`src/rtl/instruction_fetch_unit_pkg.sv`:
```
// Shared types and constants for the instruction fetch unit.
// Queue entries carry an instruction word and its byte PC.
package instruction_fetch_unit_pkg;
  localparam int INSTR_W = 32;
  localparam int ADDR_W  = 32;
  localparam logic [INSTR_W-1:0] NOP = '0;

  typedef struct packed {
    logic [INSTR_W-1:0] instr;
    logic [ADDR_W-1:0]  pc;
  } fq_entry_t;
endpackage

```
`src/rtl/instruction_fetch_unit_fetch_queue.sv`:
```
// Circular prefetch buffer: up to two pushes and one pop per cycle.
// A synchronous flush empties it; reset is asynchronous.
module instruction_fetch_unit_fetch_queue
  import instruction_fetch_unit_pkg::*;
#(
  parameter int QDEPTH = 4,
  localparam int PW = $clog2(QDEPTH),
  localparam int CW = PW + 1
) (
  input  logic          clk,
  input  logic          rst,
  input  logic          flush,
  input  logic [1:0]    push_n,
  input  fq_entry_t     push0,
  input  fq_entry_t     push1,
  input  logic          pop,
  output fq_entry_t     head,
  output logic [CW-1:0] count,
  output logic [CW-1:0] free
);

  fq_entry_t     mem [QDEPTH];
  logic [PW-1:0] rd;
  logic [PW-1:0] wr;
  logic [PW-1:0] wr1;

  assign wr1  = wr + PW'(1);
  assign head = mem[rd];
  assign free = CW'(QDEPTH) - count;

  always_ff @(posedge clk or posedge rst) begin
    if (rst) begin
      rd    <= '0;
      wr    <= '0;
      count <= '0;
    end else if (flush) begin
      rd    <= '0;
      wr    <= '0;
      count <= '0;
    end else begin
      wr    <= wr + PW'(push_n);
      rd    <= rd + PW'(pop);
      count <= count + CW'(push_n) - CW'(pop);
    end
  end

  // Storage needs no reset: entries are only visible while count > 0.
  always_ff @(posedge clk) begin
    if (!flush) begin
      if (push_n != 2'd0) mem[wr]  <= push0;
      if (push_n == 2'd2) mem[wr1] <= push1;
    end
  end

endmodule

```
`src/rtl/instruction_fetch_unit.sv`:
```
// Instruction fetch: owns the PC, prefetches up to two words per cycle
// into a small queue and hands them to decode via valid/ready.
module instruction_fetch_unit
  import instruction_fetch_unit_pkg::*;
#(
  parameter logic [31:0] RESET_PC   = 32'h0000_0000,
  parameter int          IMEM_WORDS = 128,
  parameter int          QDEPTH     = 4
) (
  input  logic        Clk,
  input  logic        Reset,
  output logic [31:0] ImemAddress,
  input  logic [31:0] ImemInstruction,
  input  logic [31:0] ImemLookAhead,
  input  logic        Redirect,
  input  logic [31:0] RedirectPC,
  input  logic        ID_Ready,
  output logic        IF_Valid,
  output logic [31:0] IF_Instruction,
  output logic [31:0] IF_PC,
  output logic [31:0] IF_PCPlus4,
  output logic        FetchDone
);

  localparam int CW = $clog2(QDEPTH) + 1;

  logic [ADDR_W-1:0] pc;
  logic [ADDR_W-1:0] pc_next;
  logic [ADDR_W-1:0] idx;
  logic              done;
  logic              pair_ok;
  logic [1:0]        push_n;
  logic              pop;
  fq_entry_t         push0;
  fq_entry_t         push1;
  fq_entry_t         head;
  logic [CW-1:0]     count;
  logic [CW-1:0]     free;

  assign idx         = {2'b00, pc[31:2]};
  assign ImemAddress = idx;
  assign done        = idx >= 32'(IMEM_WORDS);
  assign pair_ok     = idx <= 32'(IMEM_WORDS - 2);
  assign FetchDone   = done;

  assign push0 = '{instr: ImemInstruction, pc: pc};
  assign push1 = '{instr: ImemLookAhead, pc: pc + 32'd4};

  // A redirect flushes the head, so it must not also count as a pop.
  assign pop = IF_Valid && ID_Ready && !Redirect;

  always_comb begin
    push_n  = 2'd0;
    pc_next = pc;
    if (Redirect) begin
      pc_next = RedirectPC & ~32'h3;
    end else if (!done) begin
      if (free >= CW'(2) && pair_ok) begin
        push_n  = 2'd2;
        pc_next = pc + 32'd8;
      end else if (free >= CW'(1)) begin
        push_n  = 2'd1;
        pc_next = pc + 32'd4;
      end
    end
  end

  always_ff @(posedge Clk or posedge Reset) begin
    if (Reset) pc <= RESET_PC & ~32'h3;
    else       pc <= pc_next;
  end

  instruction_fetch_unit_fetch_queue #(.QDEPTH(QDEPTH)) u_fq (
    .clk    (Clk),
    .rst    (Reset),
    .flush  (Redirect),
    .push_n (push_n),
    .push0  (push0),
    .push1  (push1),
    .pop    (pop),
    .head   (head),
    .count  (count),
    .free   (free)
  );

  assign IF_Valid       = count != '0;
  assign IF_Instruction = IF_Valid ? head.instr : NOP;
  assign IF_PC          = IF_Valid ? head.pc : '0;
  assign IF_PCPlus4     = IF_Valid ? head.pc + 32'd4 : '0;

endmodule
```
`config.mk`:
```
export PLATFORM = ihp-sg13g2
export DESIGN_NAME = instruction_fetch_unit
export DESIGN_NICKNAME = d
export VERILOG_FILES = /design/src/rtl/instruction_fetch_unit_pkg.sv /design/src/rtl/instruction_fetch_unit_fetch_queue.sv /design/src/rtl/instruction_fetch_unit.sv
export SDC_FILE = /design/constraint.sdc
export NUM_CORES = 1
export LEC_CHECK = 0
export BUFFER_PORTS_ARGS = -buffer_cell sg13g2_buf_2
export CORE_UTILIZATION = 30
export CTS_BUF_LIST = sg13g2_buf_4
export CTS_CLUSTER_SIZE = 7
export DETAILED_ROUTE_END_ITERATION = 16
export GPL_TIMING_DRIVEN = 0
export PLACE_DENSITY = 0.52
export SLEW_MARGIN = 25
export SYNTH_ARGS = -nofsm -noshare
export SYNTH_HDL_FRONTEND = slang
export SYNTH_HIERARCHICAL = 1
export SYNTH_SLANG_ARGS = --single-unit
```
`constraint.sdc`:
```
create_clock -name Clk -period 6.1 [get_ports Clk]
set_input_delay 0 -clock Clk [delete_from_list [all_inputs] [get_ports Clk]]
set_output_delay 0 -clock Clk [all_outputs]
set_load 0.01 [all_outputs]
```
# [Word-level counts from Yosys, hierarchy flattened]
# Memory sizes are Yosys's and may differ from the RTL's.
# Index checks and enable logic that the tools add are counted.
[totals] regBits=39 latch_bits=0 ramBits=256 romBits=0 inputBits=100 output_inout_bits=130 memories=1
[op_classes] n_addsub=9 n_mul=0 div=0 order_cmp=4 eq_ne=2 shifts=0 mux=20 n_bitwise=0 reduce_logical=8
[memory_table] memory="u_fq.mem" words=4 word_bits=64 rd=1 rd_clocked_by_memory_dff=0 write_ports=2 line_no="instruction_fetch_unit_fetch_queue.sv:22" text="fq_entry_t mem [QDEPTH];"
[ops] cell="32-bit 2-to-1 mux" n=7
[ops] cell="32-bit by 3-bit adder with 32-bit output (second input constant)" n=2
[ops] cell="32-bit by 4-bit adder with 32-bit output (second input constant)" n=1
[ops] cell="30-bit by 8-bit >= comparator with 1-bit output (second input constant)" n=1
[ops] cell="30-bit by 7-bit <= comparator with 1-bit output (second input constant)" n=1
[ops] cell="2-bit 2-to-1 mux" n=5
[ops] cell="1-bit 2-to-1 mux" n=7
[ops] cell="3-bit nonzero test" n=2
[ops] cell="3-bit by 2-bit adder with 3-bit output" n=1
[ops] cell="3-bit by 1-bit >= comparator with 1-bit output (second input constant)" n=1
[ops] cell="3-bit by 2-bit >= comparator with 1-bit output (second input constant)" n=1
[ops] cell="1-bit logical AND" n=3
[ops] cell="3-bit 2-to-1 mux" n=1
[ops] cell="3-bit by 1-bit subtractor with 3-bit output" n=1
[ops] cell="3-bit subtractor (first input constant)" n=1
[ops] cell="2-bit by 1-bit adder with 2-bit output" n=1
[ops] cell="2-bit by 1-bit adder with 2-bit output (second input constant)" n=1
[ops] cell="2-bit adder" n=1
[ops] cell="2-bit equality test (second input constant)" n=1
[ops] cell="2-bit inequality test (second input constant)" n=1
[ops] cell="2-bit AND reduction" n=1
[ops] cell="2-bit nonzero test" n=1
[ops] cell="1-bit zero test" n=1

# [Depth between registers and ports, before layout]
# Gate-level depths: netlist (run 1).
[depth] depth_word=10 ltp_mapped=15 mapped_depth_nobuf=10

# [By module]
# The synthesis (run 1) kept the hierarchy.
[by_module_without_submodules] mod="instruction_fetch_unit_fetch_queue" n_inst=1 cells_per_inst=1251 area_each_um2=26714.2 seq_area_each_um2=12884.1
[by_module_without_submodules] mod="instruction_fetch_unit" n_inst=1 cells_per_inst=420 area_each_um2=5483.0 seq_area_each_um2=1469.7

# [Least setup slack after synthesis (run 1)]
# No wires, ideal clock.
[synth_timing] path_type="reg2reg" startpoint="register pc[14]" endpoint="memory u_fq/mem[2][8] in the netlist's numbering" setup_ps=122 arrival_time_ps=1992 required_time_ps=5978 path_slack_ps=3987 stages_incl_launch_ff=15 path_buffers=5 synth_period_minus_slack_ps=2113 cell_sequence="dfrbpq_1 -> buf_1 -> nor4_1 -> nand4_1 -> buf_1 -> nor2_1 -> inv_1 -> nor4_1 -> buf_8 -> nand2b_2 -> nor3_2 -> buf_8 -> buf_16 -> mux2_1 -> mux2_1"
[synth_rtl] element="from (decl)" line_no="instruction_fetch_unit.sv:27" text="logic [ADDR_W-1:0] pc;"
[synth_rtl] element="from (signal assigned)" line_no="instruction_fetch_unit.sv:69" text="if (Reset) pc <= RESET_PC & ~32'h3;"
[synth_rtl] element="from (signal assigned)" line_no="instruction_fetch_unit.sv:70" text="else pc <= pc_next;"
[synth_rtl] element="to (decl)" line_no="instruction_fetch_unit_fetch_queue.sv:22"

==> flow_metrics.tcl, run 1 <==
set metrics [dict create \
    powerDensity_mw_per_mm2 94.28 \
    min_from "Redirect" \
    clk_latency_ns 0.46 \
    wl_um 94940 \
    layout_commonest_cell "dfrbpq_1" \
    min_path_cells 4 \
    final_net_count 2603 \
    r2r_start "pc[24]" \
    viasPerCell 6.000 \
    hold_viol 0 \
    multi_input_area_mm2 0.01478 \
    tns_ns 0 \
    taps 0 \
    maxCapViolations 0 \
    rsz0062_at_grt "false" \
    io_pins 230 \
    seq_area_mm2 0.01435 \
    timing.final.crit_share_pct 61.36 \
    routabilityCongestion 0.5111 \
    relSlewSlack_pct 63.55 \
    cp_data_required_time_ns 6.44 \
    final_antenna_net_count 0 \
    leakage_nw 4362 \
    gr-usage-all-layers_pct 9.203 \
    synthesis.area_mm2 0.03220 \
    rr_worst_depth 16 \
    row_count 86 \
    finalSetupViolCount 0 \
    hold_end "pc[6]" \
    min_period_ns 3.743 \
    r2r_slack_ns 2.36 \
    grt_pass1_wl_um 134700 \
    start_util_pct 30.26 \
    first_global_vias 16110 \
    port_buffers 225 \
    fillers 6687 \
    die_h_um 362.6 \
    area_growth_pct 25.67 \
    drtIter0Drc 777 \
    status "complete, no violations" \
    detail_route.drc_violations 0 \
    path_clk_slew_ns 0.05 \
    slew_viol_final 0 \
    start_kind "flip-flop" \
    firstDrtPassIters 5 \
    synth_cell_types 39 \
    r2r_end "u_fq/mem[0][55]" \
    core_area_mm2 0.1064 \
    placed_area_mm2 0.03723 \
    tightest_slew_ns 0.9139 \
    cts_max_path_buffers 3 \
    synth-seq-cells 293 \
    ir_worst_vdd_v 0.005187 \
    cts_tree "done" \
    crit_arrival_ns 4.08 \
    critPathLaunch "pc[24]" \
    skew_ns 0.02477 \
    fanout_violations 0 \
    antenna_found_initial 0 \
    n_antenna_cell 0 \
    cp_max_fo 8 \
    avgRoutedWirePerCell_um 37.50 \
    cp-end-kind "flip-flop" \
    die_w_um 362.6 \
    htreeDepth 3 \
    synth_seq_area_share_pct 44.58 \
    grt_max_degree 9 \
    final_cell_mix "dfrbpq_1, mux2_1, buf_2" \
    syn_area_per_cell_um2 19.27 \
    root_buffer "buf_4" \
    drive_gt1_share_pct 16.43 \
    ys.flop_type "dfrbpq_1" \
    vias 15190 \
    cts_num_sinks 293 \
    critPathKind "flip-flop to flip-flop" \
    syn_inst 1671 \
    final_area_mm2 0.04047 \
    clock.fmax_mhz 267.2 \
    grt_remaining_overflow 0 \
    yosys_warnings 4 \
    dieArea_mm2 0.1315 \
    post_cts.repair.setup_buffers 0 \
    hp-class "primary input to flip-flop" \
    cts_made_buffers 64 \
    place_hpwl_um 73770 \
]
==> flip-flops by register name, indices dropped and copies added, names as in the netlist <==
name and count:
u_fq/mem 256, pc 30, u_fq/count 3, u_fq/rd 2, u_fq/wr 2
==> cells in the mapped netlist (all sizes together), types with 12 or more instances <==
master	instances	area, um2
a21oi	127	1158
a22oi	125	1356
and2	12	108.9
buf	143	2279
dfrbpq	293	14350
inv	143	778.4
mux2	291	5280
mux4	64	2439
nand2	159	1154
nand3	16	145.2
nand4	25	272.2
nor2	59	431.8
nor2b	66	602.4
nor3	19	194.1
nor4	18	217.7
o21ai	21	190.5
xnor2	32	464.5
xor2	29	420.9
==> worst max-delay path by stage <==
stage                            endpoint  slack, ns  cells past startpoint
after floorplan            u_fq/mem[2][8]       3.99                     14
final                     u_fq/mem[0][55]       2.36                     16
after detailed placement  u_fq/mem[0][55]       2.34                     16
after CTS                 u_fq/mem[0][55]       2.29                     16
after global placement    u_fq/mem[1][51]       3.19                     12
after global routing      u_fq/mem[0][36]       2.05                     16
==> where the power goes <==
| part | internal (mW) | switching (mW) |
|---|---|---|
| Sequential | 2.54 | 0.0286 |
| Clock | 0.408 | 0.522 |
| Combinational | 0.153 | 0.157 |
| Total | 3.10 | 0.708 |
==> kinds of logic after synthesis <==
logic type	synth area share (%)
buffers and inverters	9.495
other	0.04508
xor gates and xnor gates	2.750
AOI/OAI and AO/OA	8.692
and+or+nand+nor	10.46
muxes	23.97
DFF	44.58
==> area by class of cell <==
type	count	share of cell area, %
sequential	293	35.47
inverter	143	1.923
multi-input combinational	1090	36.51
clock buffer	65	2.331
tie	274	4.914
buffer	143	5.631
timing repair buffer	494	12.78
clock inverter	30	0.4349
==> through the flow <==
step / std cells / hold slack, ns / utilization (%) / power, mW / setup slack [ns]
final: 2532 / 0.02549 / 38.03 / 3.815 / 2.357
after global routing: 2532 / 0.01771 / 38.03 / 3.931 / 2.046
after floorplan: 1943 / 0.09925 / - / 2.753 / 3.987
after global placement: 2168 / 0.1690 / 34.03 / 2.848 / 3.194
after detailed placement: 2307 / 0.1685 / 34.98 / 2.865 / 2.343
after CTS: 2532 / 0.0002681 / 38.03 / 3.815 / 2.290
==> critical path, stage by stage, from the launching register on <==
cell and delay, ns:
dfrbpq_1 0.23, buf_1 0.19, nor4_1 0.27, nand4_1 0.26, buf_1 0.23, nor2_1 0.13, inv_1 0.14, nor4_1 0.26
buf_8 0.15, nand2b_2 0.10, nor3_2 0.11, buf_8 0.11, buf_1 0.54, buf_16 0.22, buf_1 0.30, mux2_1 0.24
mux2_1 0.12
==> repair_timing <==
action | CTS | global route
gates resized for setup | 0 | 0
hold endpoints to repair | 167 | 0
hold buffers | 130 | 0
==> layer usage <==
layer / vias to the layer above / track usage (%) / wire length, um
Metal1: 7604 / - / -
Metal2: 7254 / 21.45 / 47750
Metal3: 333 / 15.62 / 44370
Metal4: 0 / 0.2561 / 2824
Metal5: - / 0 / 0
No activity file was read; power rests on OpenSTA's default activity.
==> run 2, diff against run 1 <==
--- a/config.mk
+++ b/config.mk
@@ -5,13 +5,14 @@
 export SDC_FILE = /design/constraint.sdc
 export NUM_CORES = 1
 export LEC_CHECK = 0
+export ABC_AREA = 1
 export BUFFER_PORTS_ARGS = -buffer_cell sg13g2_buf_2
 export CORE_UTILIZATION = 30
 export CTS_BUF_LIST = sg13g2_buf_4
 export CTS_CLUSTER_SIZE = 7
 export DETAILED_ROUTE_END_ITERATION = 16
 export GPL_TIMING_DRIVEN = 0
-export PLACE_DENSITY = 0.52
+export PLACE_DENSITY = 0.53
 export SLEW_MARGIN = 25
 export SYNTH_ARGS = -nofsm -noshare
 export SYNTH_HDL_FRONTEND = slang
==> constraint.sdc (replaced) <==
create_clock -name Clk -period 3.3 [get_ports Clk]
set_input_delay 0 -clock Clk [delete_from_list [all_inputs] [get_ports Clk]]
set_output_delay 0 -clock Clk [all_outputs]
set_load 0.01 [all_outputs]
==> flow_metrics.tcl, run 2 <==
set metrics [dict create \
    synth_most_common_cell "nand2_1" \
    tightest_slew_ns 0.5355 \
    layout_top_registers "u_fq/mem x256, pc x30, u_fq/count x3" \
    cts_made_buffers 74 \
    vias 19200 \
    multi_input_area_mm2 0.01482 \
    synth_largest_area_cell "dfrbpq_1" \
    synth_cell_types 30 \
    synth_seq_area_share_pct 44.96 \
    timing.final.crit_share_pct 109.3 \
    taps 0 \
    core_area_mm2 0.1047 \
    combinationalPowerShare_pct 15.5 \
    hold_viol 0 \
    grt_remaining_overflow 0 \
    fanout_violations 1 \
    switching_share_pct 23.59 \
    synth_top_area_share_pct 44.96 \
    routabilityCongestion 0.5313 \
    start_kind "flip-flop" \
    syn_inst 2347 \
    largest_reg_flops 256 \
    pwr-share-clk_pct 24.0 \
    synth_top_cells_by_area "dfrbpq_1, a21oi_1, nand2_1" \
    synth-seq-cells 293 \
    hp-class "primary input to flip-flop" \
    first_global_vias 19530 \
    syn_area_per_cell_um2 13.61 \
    skew_ns 0.02030 \
    cts_tree "done" \
    drive_gt1_share_pct 16.59 \
    path_clk_slew_ns 0.05 \
    layout_commonest_cell "nand2_1" \
    whs_ns 0.07346 \
    crit_arrival_ns 3.61 \
    p_sw_mw 1.908 \
    cp_data_required_time_ns 3.30 \
    clock.fmax_mhz 277.3 \
    viasPerCell 5.739 \
    slowest_stage "dfrbpq_2" \
    final_area_mm2 0.04189 \
    avgRoutedWirePerCell_um 31.75 \
    final_antenna_net_count 0 \
    grt_pass1_wl_um 152400 \
    post-place-ws_ns -2.075 \
    htreeDepth 4 \
    crit_path_max_incr_delay_ns 0.25 \
    die_w_um 361.3 \
    row_count 85 \
    io_pins 230 \
    finalSetupViolCount 15 \
    cts_max_path_buffers 3 \
    firstDrtPassIters 5 \
    root_buffer "buf_4" \
    place_hpwl_um 83140 \
    maxCapViolations 0 \
    rsz0062_at_grt "true" \
    cp_max_fo 8 \
    critPathKind "flip-flop to output pin" \
    gr-usage-all-layers_pct 10.35 \
    die_h_um 361.3 \
    p_seq_share_pct 60.5 \
    grt_max_degree 17 \
    dieArea_mm2 0.1305 \
    failed_checks "fanout limit, setup timing" \
    regMostFlops "u_fq/mem" \
    cts_num_sinks 293 \
    ys.flop_type "dfrbpq_1" \
    final_net_count 3412 \
    clk_latency_ns 0.47 \
    p_int_mw 6.174 \
    n_antenna_cell 0 \
    synthesis.area_mm2 0.03193 \
    seq_area_mm2 0.01436 \
    relSlewSlack_pct 78.64 \
    fin_ws_ns -0.3062 \
    leakage_nw 4082 \
    synth_common_cells "nand2_1, a21oi_1, nor2_1" \
    slew_viol_final 0 \
    min_period_ns 3.606 \
    antenna_found_initial 1 \
    detail_route.drc_violations 0 \
    wl_um 106200 \
    port_buffers 224 \
    powerDensity_mw_per_mm2 193.0 \
    start_util_pct 30.49 \
    status "complete, but fails checks" \
    cp-end-kind "output pin" \
    power_mw 8.085 \
    yosys_warnings 4 \
    drtIter0Drc 1032 \
    area_growth_pct 31.20 \
    ir_worst_vdd_v 0.004449 \
    placed_area_mm2 0.03727 \
    fillers 6866 \
    final_cell_mix "nand2_1, a21oi_1, nor2_1" \
]
## run 2: changes by cell type after synthesis, moves of 20 or more
| cell | change |
|---|---|
| a21oi_1 | +280 |
| a22oi_1 | -57 |
| buf_1 | +38 |
| buf_4 | +65 |
| buf_8 | -25 |
| mux2_1 | -291 |
| mux4_1 | -64 |
| nand2_1 | +282 |
| nor2_1 | +273 |
| nor3_1 | +20 |
| o21ai_1 | +269 |
| xor2_1 | -25 |
## run 2: through the flow
step                std cells  utilization [%]  setup TNS, ns
floorplan                2613                -              0
global placement         2837            34.28         -24.12
detailed placement       3026            35.59        -100.18
finish                   3345            40.01         -3.227
global route             3345            40.01         -9.054
CTS                      3330            39.68         -4.599
## run 2: timing repair
action | CTS | global route
hold buffers | 102 | 0
endpoints found under the setup margin | 272 | 247
hold endpoints to repair | 175 | 0
resized for setup | 72 | 55
setup buffers | 95 | 30
pin swaps | 17 | 23
## run 2: path summary, 6_finish.rpt
check	from	to	slack (ns)	cells past startpoint
worst max-delay path	u_fq/rd[0]	IF_PCPlus4[28]	-0.31	28
worst min-delay path	RedirectPC[17]	pc[17]	0.07	4
worst max register to register	pc[14]	u_fq/mem[1][34]	0.25	21
worst min register to register	u_fq/mem[3][2]	u_fq/mem[3][2]	0.29	2
max in group asynchronous	Reset	pc[14]	2.24	6
min in group asynchronous	Reset	u_fq/count[0]	0.31	3
## run 2: logic make-up after synthesis
kind of cell,share of synthesized area [%]
and+or+nand+nor,22.24
AOI/OAI and AO/OA,22.30
buffers and inverters,9.092
DFF,44.96
xor gates and xnor gates,1.364
other,0.04546
## run 2: layout make-up
| cell class | count | share of cell area (%) |
|---|---|---|
| Multi-Input combinational cell | 1724 | 35.37 |
| Sequential cell | 293 | 34.28 |
| Timing Repair Buffer | 625 | 15.18 |
| Buffer | 187 | 5.457 |
| Tie cell | 268 | 4.643 |
| Clock buffer | 81 | 2.806 |
| Inverter | 139 | 1.849 |
| Clock inverter | 28 | 0.4201 |
## run 2: power by group through the flow
stage / clock [mW] / sequential (mW) / combinational [mW]
3_5_place_dp: 0 / 4.95 / 1.08
5_1_grt: 2.11 / 4.89 / 1.38
6_report: 1.94 / 4.89 / 1.25
2_1_floorplan: 0 / 4.94 / 0.469
4_1_cts: 1.95 / 4.89 / 1.24
3_3_place_gp: 0 / 4.97 / 0.916
## run 2: critical path: cells and delay by family (launching register included)
kind | cells | cell delay, ns
buffers and inverters | 14 | 1.34
and+or+nand+nor | 12 | 1.34
DFF | 1 | 0.25
AOI/OAI and AO/OA | 2 | 0.20
## run 2: layer usage
layer / track usage [%] / wire length (um) / vias to the layer above / part of all wire (%)
Metal5: 0.06246 / 265 / - / 0.25
Metal4: 0.2677 / 3606 / 10 / 3.4
Metal3: 18.40 / 52150 / 529 / 49
Metal2: 23.03 / 50170 / 8934 / 47
Metal1: - / - / 9725 / -
==> run 3, diff against run 2 <==
--- a/config.mk
+++ b/config.mk
@@ -7,12 +7,13 @@
 export LEC_CHECK = 0
 export ABC_AREA = 1
 export BUFFER_PORTS_ARGS = -buffer_cell sg13g2_buf_2
+export CELL_PAD_IN_SITES_DETAIL_PLACEMENT = 1
+export CELL_PAD_IN_SITES_GLOBAL_PLACEMENT = 1
 export CORE_UTILIZATION = 30
 export CTS_BUF_LIST = sg13g2_buf_4
 export CTS_CLUSTER_SIZE = 7
 export DETAILED_ROUTE_END_ITERATION = 16
-export GPL_TIMING_DRIVEN = 0
-export PLACE_DENSITY = 0.53
+export PLACE_DENSITY = 0.65
 export SLEW_MARGIN = 25
 export SYNTH_ARGS = -nofsm -noshare
 export SYNTH_HDL_FRONTEND = slang
==> flow_metrics.tcl, run 3 (same netlist as run 2, synthesis figures left out) <==
set metrics [dict create \
    area_growth_pct 33.66 \
    leakage_nw 3768 \
    start_util_pct 30.49 \
    grt_remaining_overflow 0 \
    failed_checks "fanout limit" \
    htreeDepth 4 \
    row_count 85 \
    hp-class "primary input to flip-flop" \
    clock.fmax_mhz 309.2 \
    path_clk_slew_ns 0.05 \
    wl_metal2_um 47990 \
    cp-end-kind "output pin" \
    maxCapViolations 0 \
    r2r_slack_ns 0.22 \
    crit_path_max_incr_delay_ns 0.23 \
    dr_wl_metal4_um 1223 \
    drtIter0Drc 814 \
    fin_util_pct 40.76 \
    relSlewSlack_pct 68.75 \
    cts_made_buffers 74 \
    post-place-ws_ns -0.01432 \
    io_pins 230 \
    cts_num_sinks 293 \
    wl_um 94700 \
    placed_cells 3008 \
    clk_latency_ns 0.51 \
    die_h_um 361.3 \
    detail_route.drc_violations 0 \
    whs_ns 0.1177 \
    layout_commonest_cell "nand2_1" \
    place_hpwl_um 73480 \
    slowest_stage "dfrbpq_2" \
    hold_viol 0 \
    port_buffers 225 \
    fillers 7726 \
    final_antenna_net_count 0 \
    crit_top_cell "buf_1" \
    avgRoutedWirePerCell_um 28.20 \
    rsz0062_at_grt "true" \
    drive_gt1_share_pct 16.14 \
    finalSetupViolCount 0 \
    cts_tree "done" \
    die_w_um 361.3 \
    dieArea_mm2 0.1305 \
    fin_ws_ns 0.06585 \
    ir_worst_vdd_v 0.002963 \
    cp_data_required_time_ns 3.30 \
    core_area_mm2 0.1047 \
    layout_top_registers "u_fq/mem x256, pc x30, u_fq/count x3" \
    status "complete, but fails checks" \
    first_global_vias 19520 \
    tightest_slew_ns 0.7836 \
    cts_max_path_buffers 3 \
    critPathKind "flip-flop to output pin" \
    cp_max_fo 8 \
    grt_max_degree 17 \
    slew_viol_final 0 \
    wl_metal3_um 45480 \
    final_cell_mix "nand2_1, a21oi_1, nor2_1" \
    powerDensity_mw_per_mm2 183.7 \
    tns_ns 0 \
    vias 18500 \
    largest_reg_flops 256 \
    viasPerCell 5.510 \
    root_buffer "buf_4" \
    timing.final.crit_share_pct 98.00 \
    skew_ns 0.02538 \
    fanout_violations 1 \
    regMostFlops "u_fq/mem" \
    gr-usage-all-layers_pct 9.224 \
    min_period_ns 3.234 \
    crit_arrival_ns 3.23 \
    n_antenna_cell 0 \
    grt_pass1_wl_um 140600 \
    taps 0 \
    firstDrtPassIters 5 \
    final_net_count 3426 \
    routabilityCongestion 0.5307 \
    start_kind "flip-flop" \
    final_cells 3358 \
    antenna_found_initial 0 \
]
run 3: cell count changes in the layout (fill, tap and decap cells not counted), moves of 4 or more:
cell           change
buf_2             -24
buf_1             -48
buf_16             -4
dlygate4sd3_1     +62
buf_8             +20
buf_4              +8
run 3: worst max-delay path, delay by kind of cell, from the launching register on:
kind	cells	cell delay [ns]
flops	1	0.23
compound gates	3	0.23
simple gates	1	0.18
buf+inv	27	2.08
run 3: area by class of cell:
type	count	area, um2	share of cell area (%)
Clock inverter	27	159.7	0.3741
Inverter	139	771.1	1.807
Tie cell	268	1945	4.557
Timing Repair Buffer	826	9498	22.26
Clock buffer	81	1176	2.755
Multi-Input combinational cell	1724	14770	34.60
Sequential cell	293	14360	33.65
run 3: per-stage QoR:
step / area, um2 / power, mW
2_1_floorplan: 33860 / 5.413
3_3_place_gp: 37770 / 5.782
3_5_place_dp: 37780 / 5.805
4_1_cts: 42010 / 7.836
5_1_grt: 42680 / 8.138
6_report: 42680 / 7.839
run 3: metal layers:
layer	GRT usage, %	up-vias	part of all wire (%)
Metal5	0	-	0
Metal4	0.03548	0	1.3
Metal3	16.31	238	48
Metal2	20.91	8526	51
Metal1	-	9737	-
run 3: worst paths after layout:
kind,start,end,depth (start not counted)
max in group asynchronous,Reset,pc[23],5
max reg2reg,pc[6],u_fq/mem[2][31],28
min,ImemInstruction[23],u_fq/mem[2][55],4
min in group asynchronous,Reset,pc[10],3
min reg2reg,u_fq/mem[2][35],u_fq/mem[2][35],2
max,u_fq/rd[0],IF_PCPlus4[4],31
run 3: timing repair:
item	in CTS	in global routing
endpoints found under the hold margin	172	6
hold buffers	158	6
setup buffers	31	53
resized for setup	18	43
pin swaps	8	16
endpoints found under the setup margin	15	47
run 3: report_power, final:
| part | switching [mW] | internal [mW] |
|---|---|---|
| clock | 1.00 | 0.928 |
| sequential | 0.0466 | 4.84 |
| combinational | 0.655 | 0.367 |
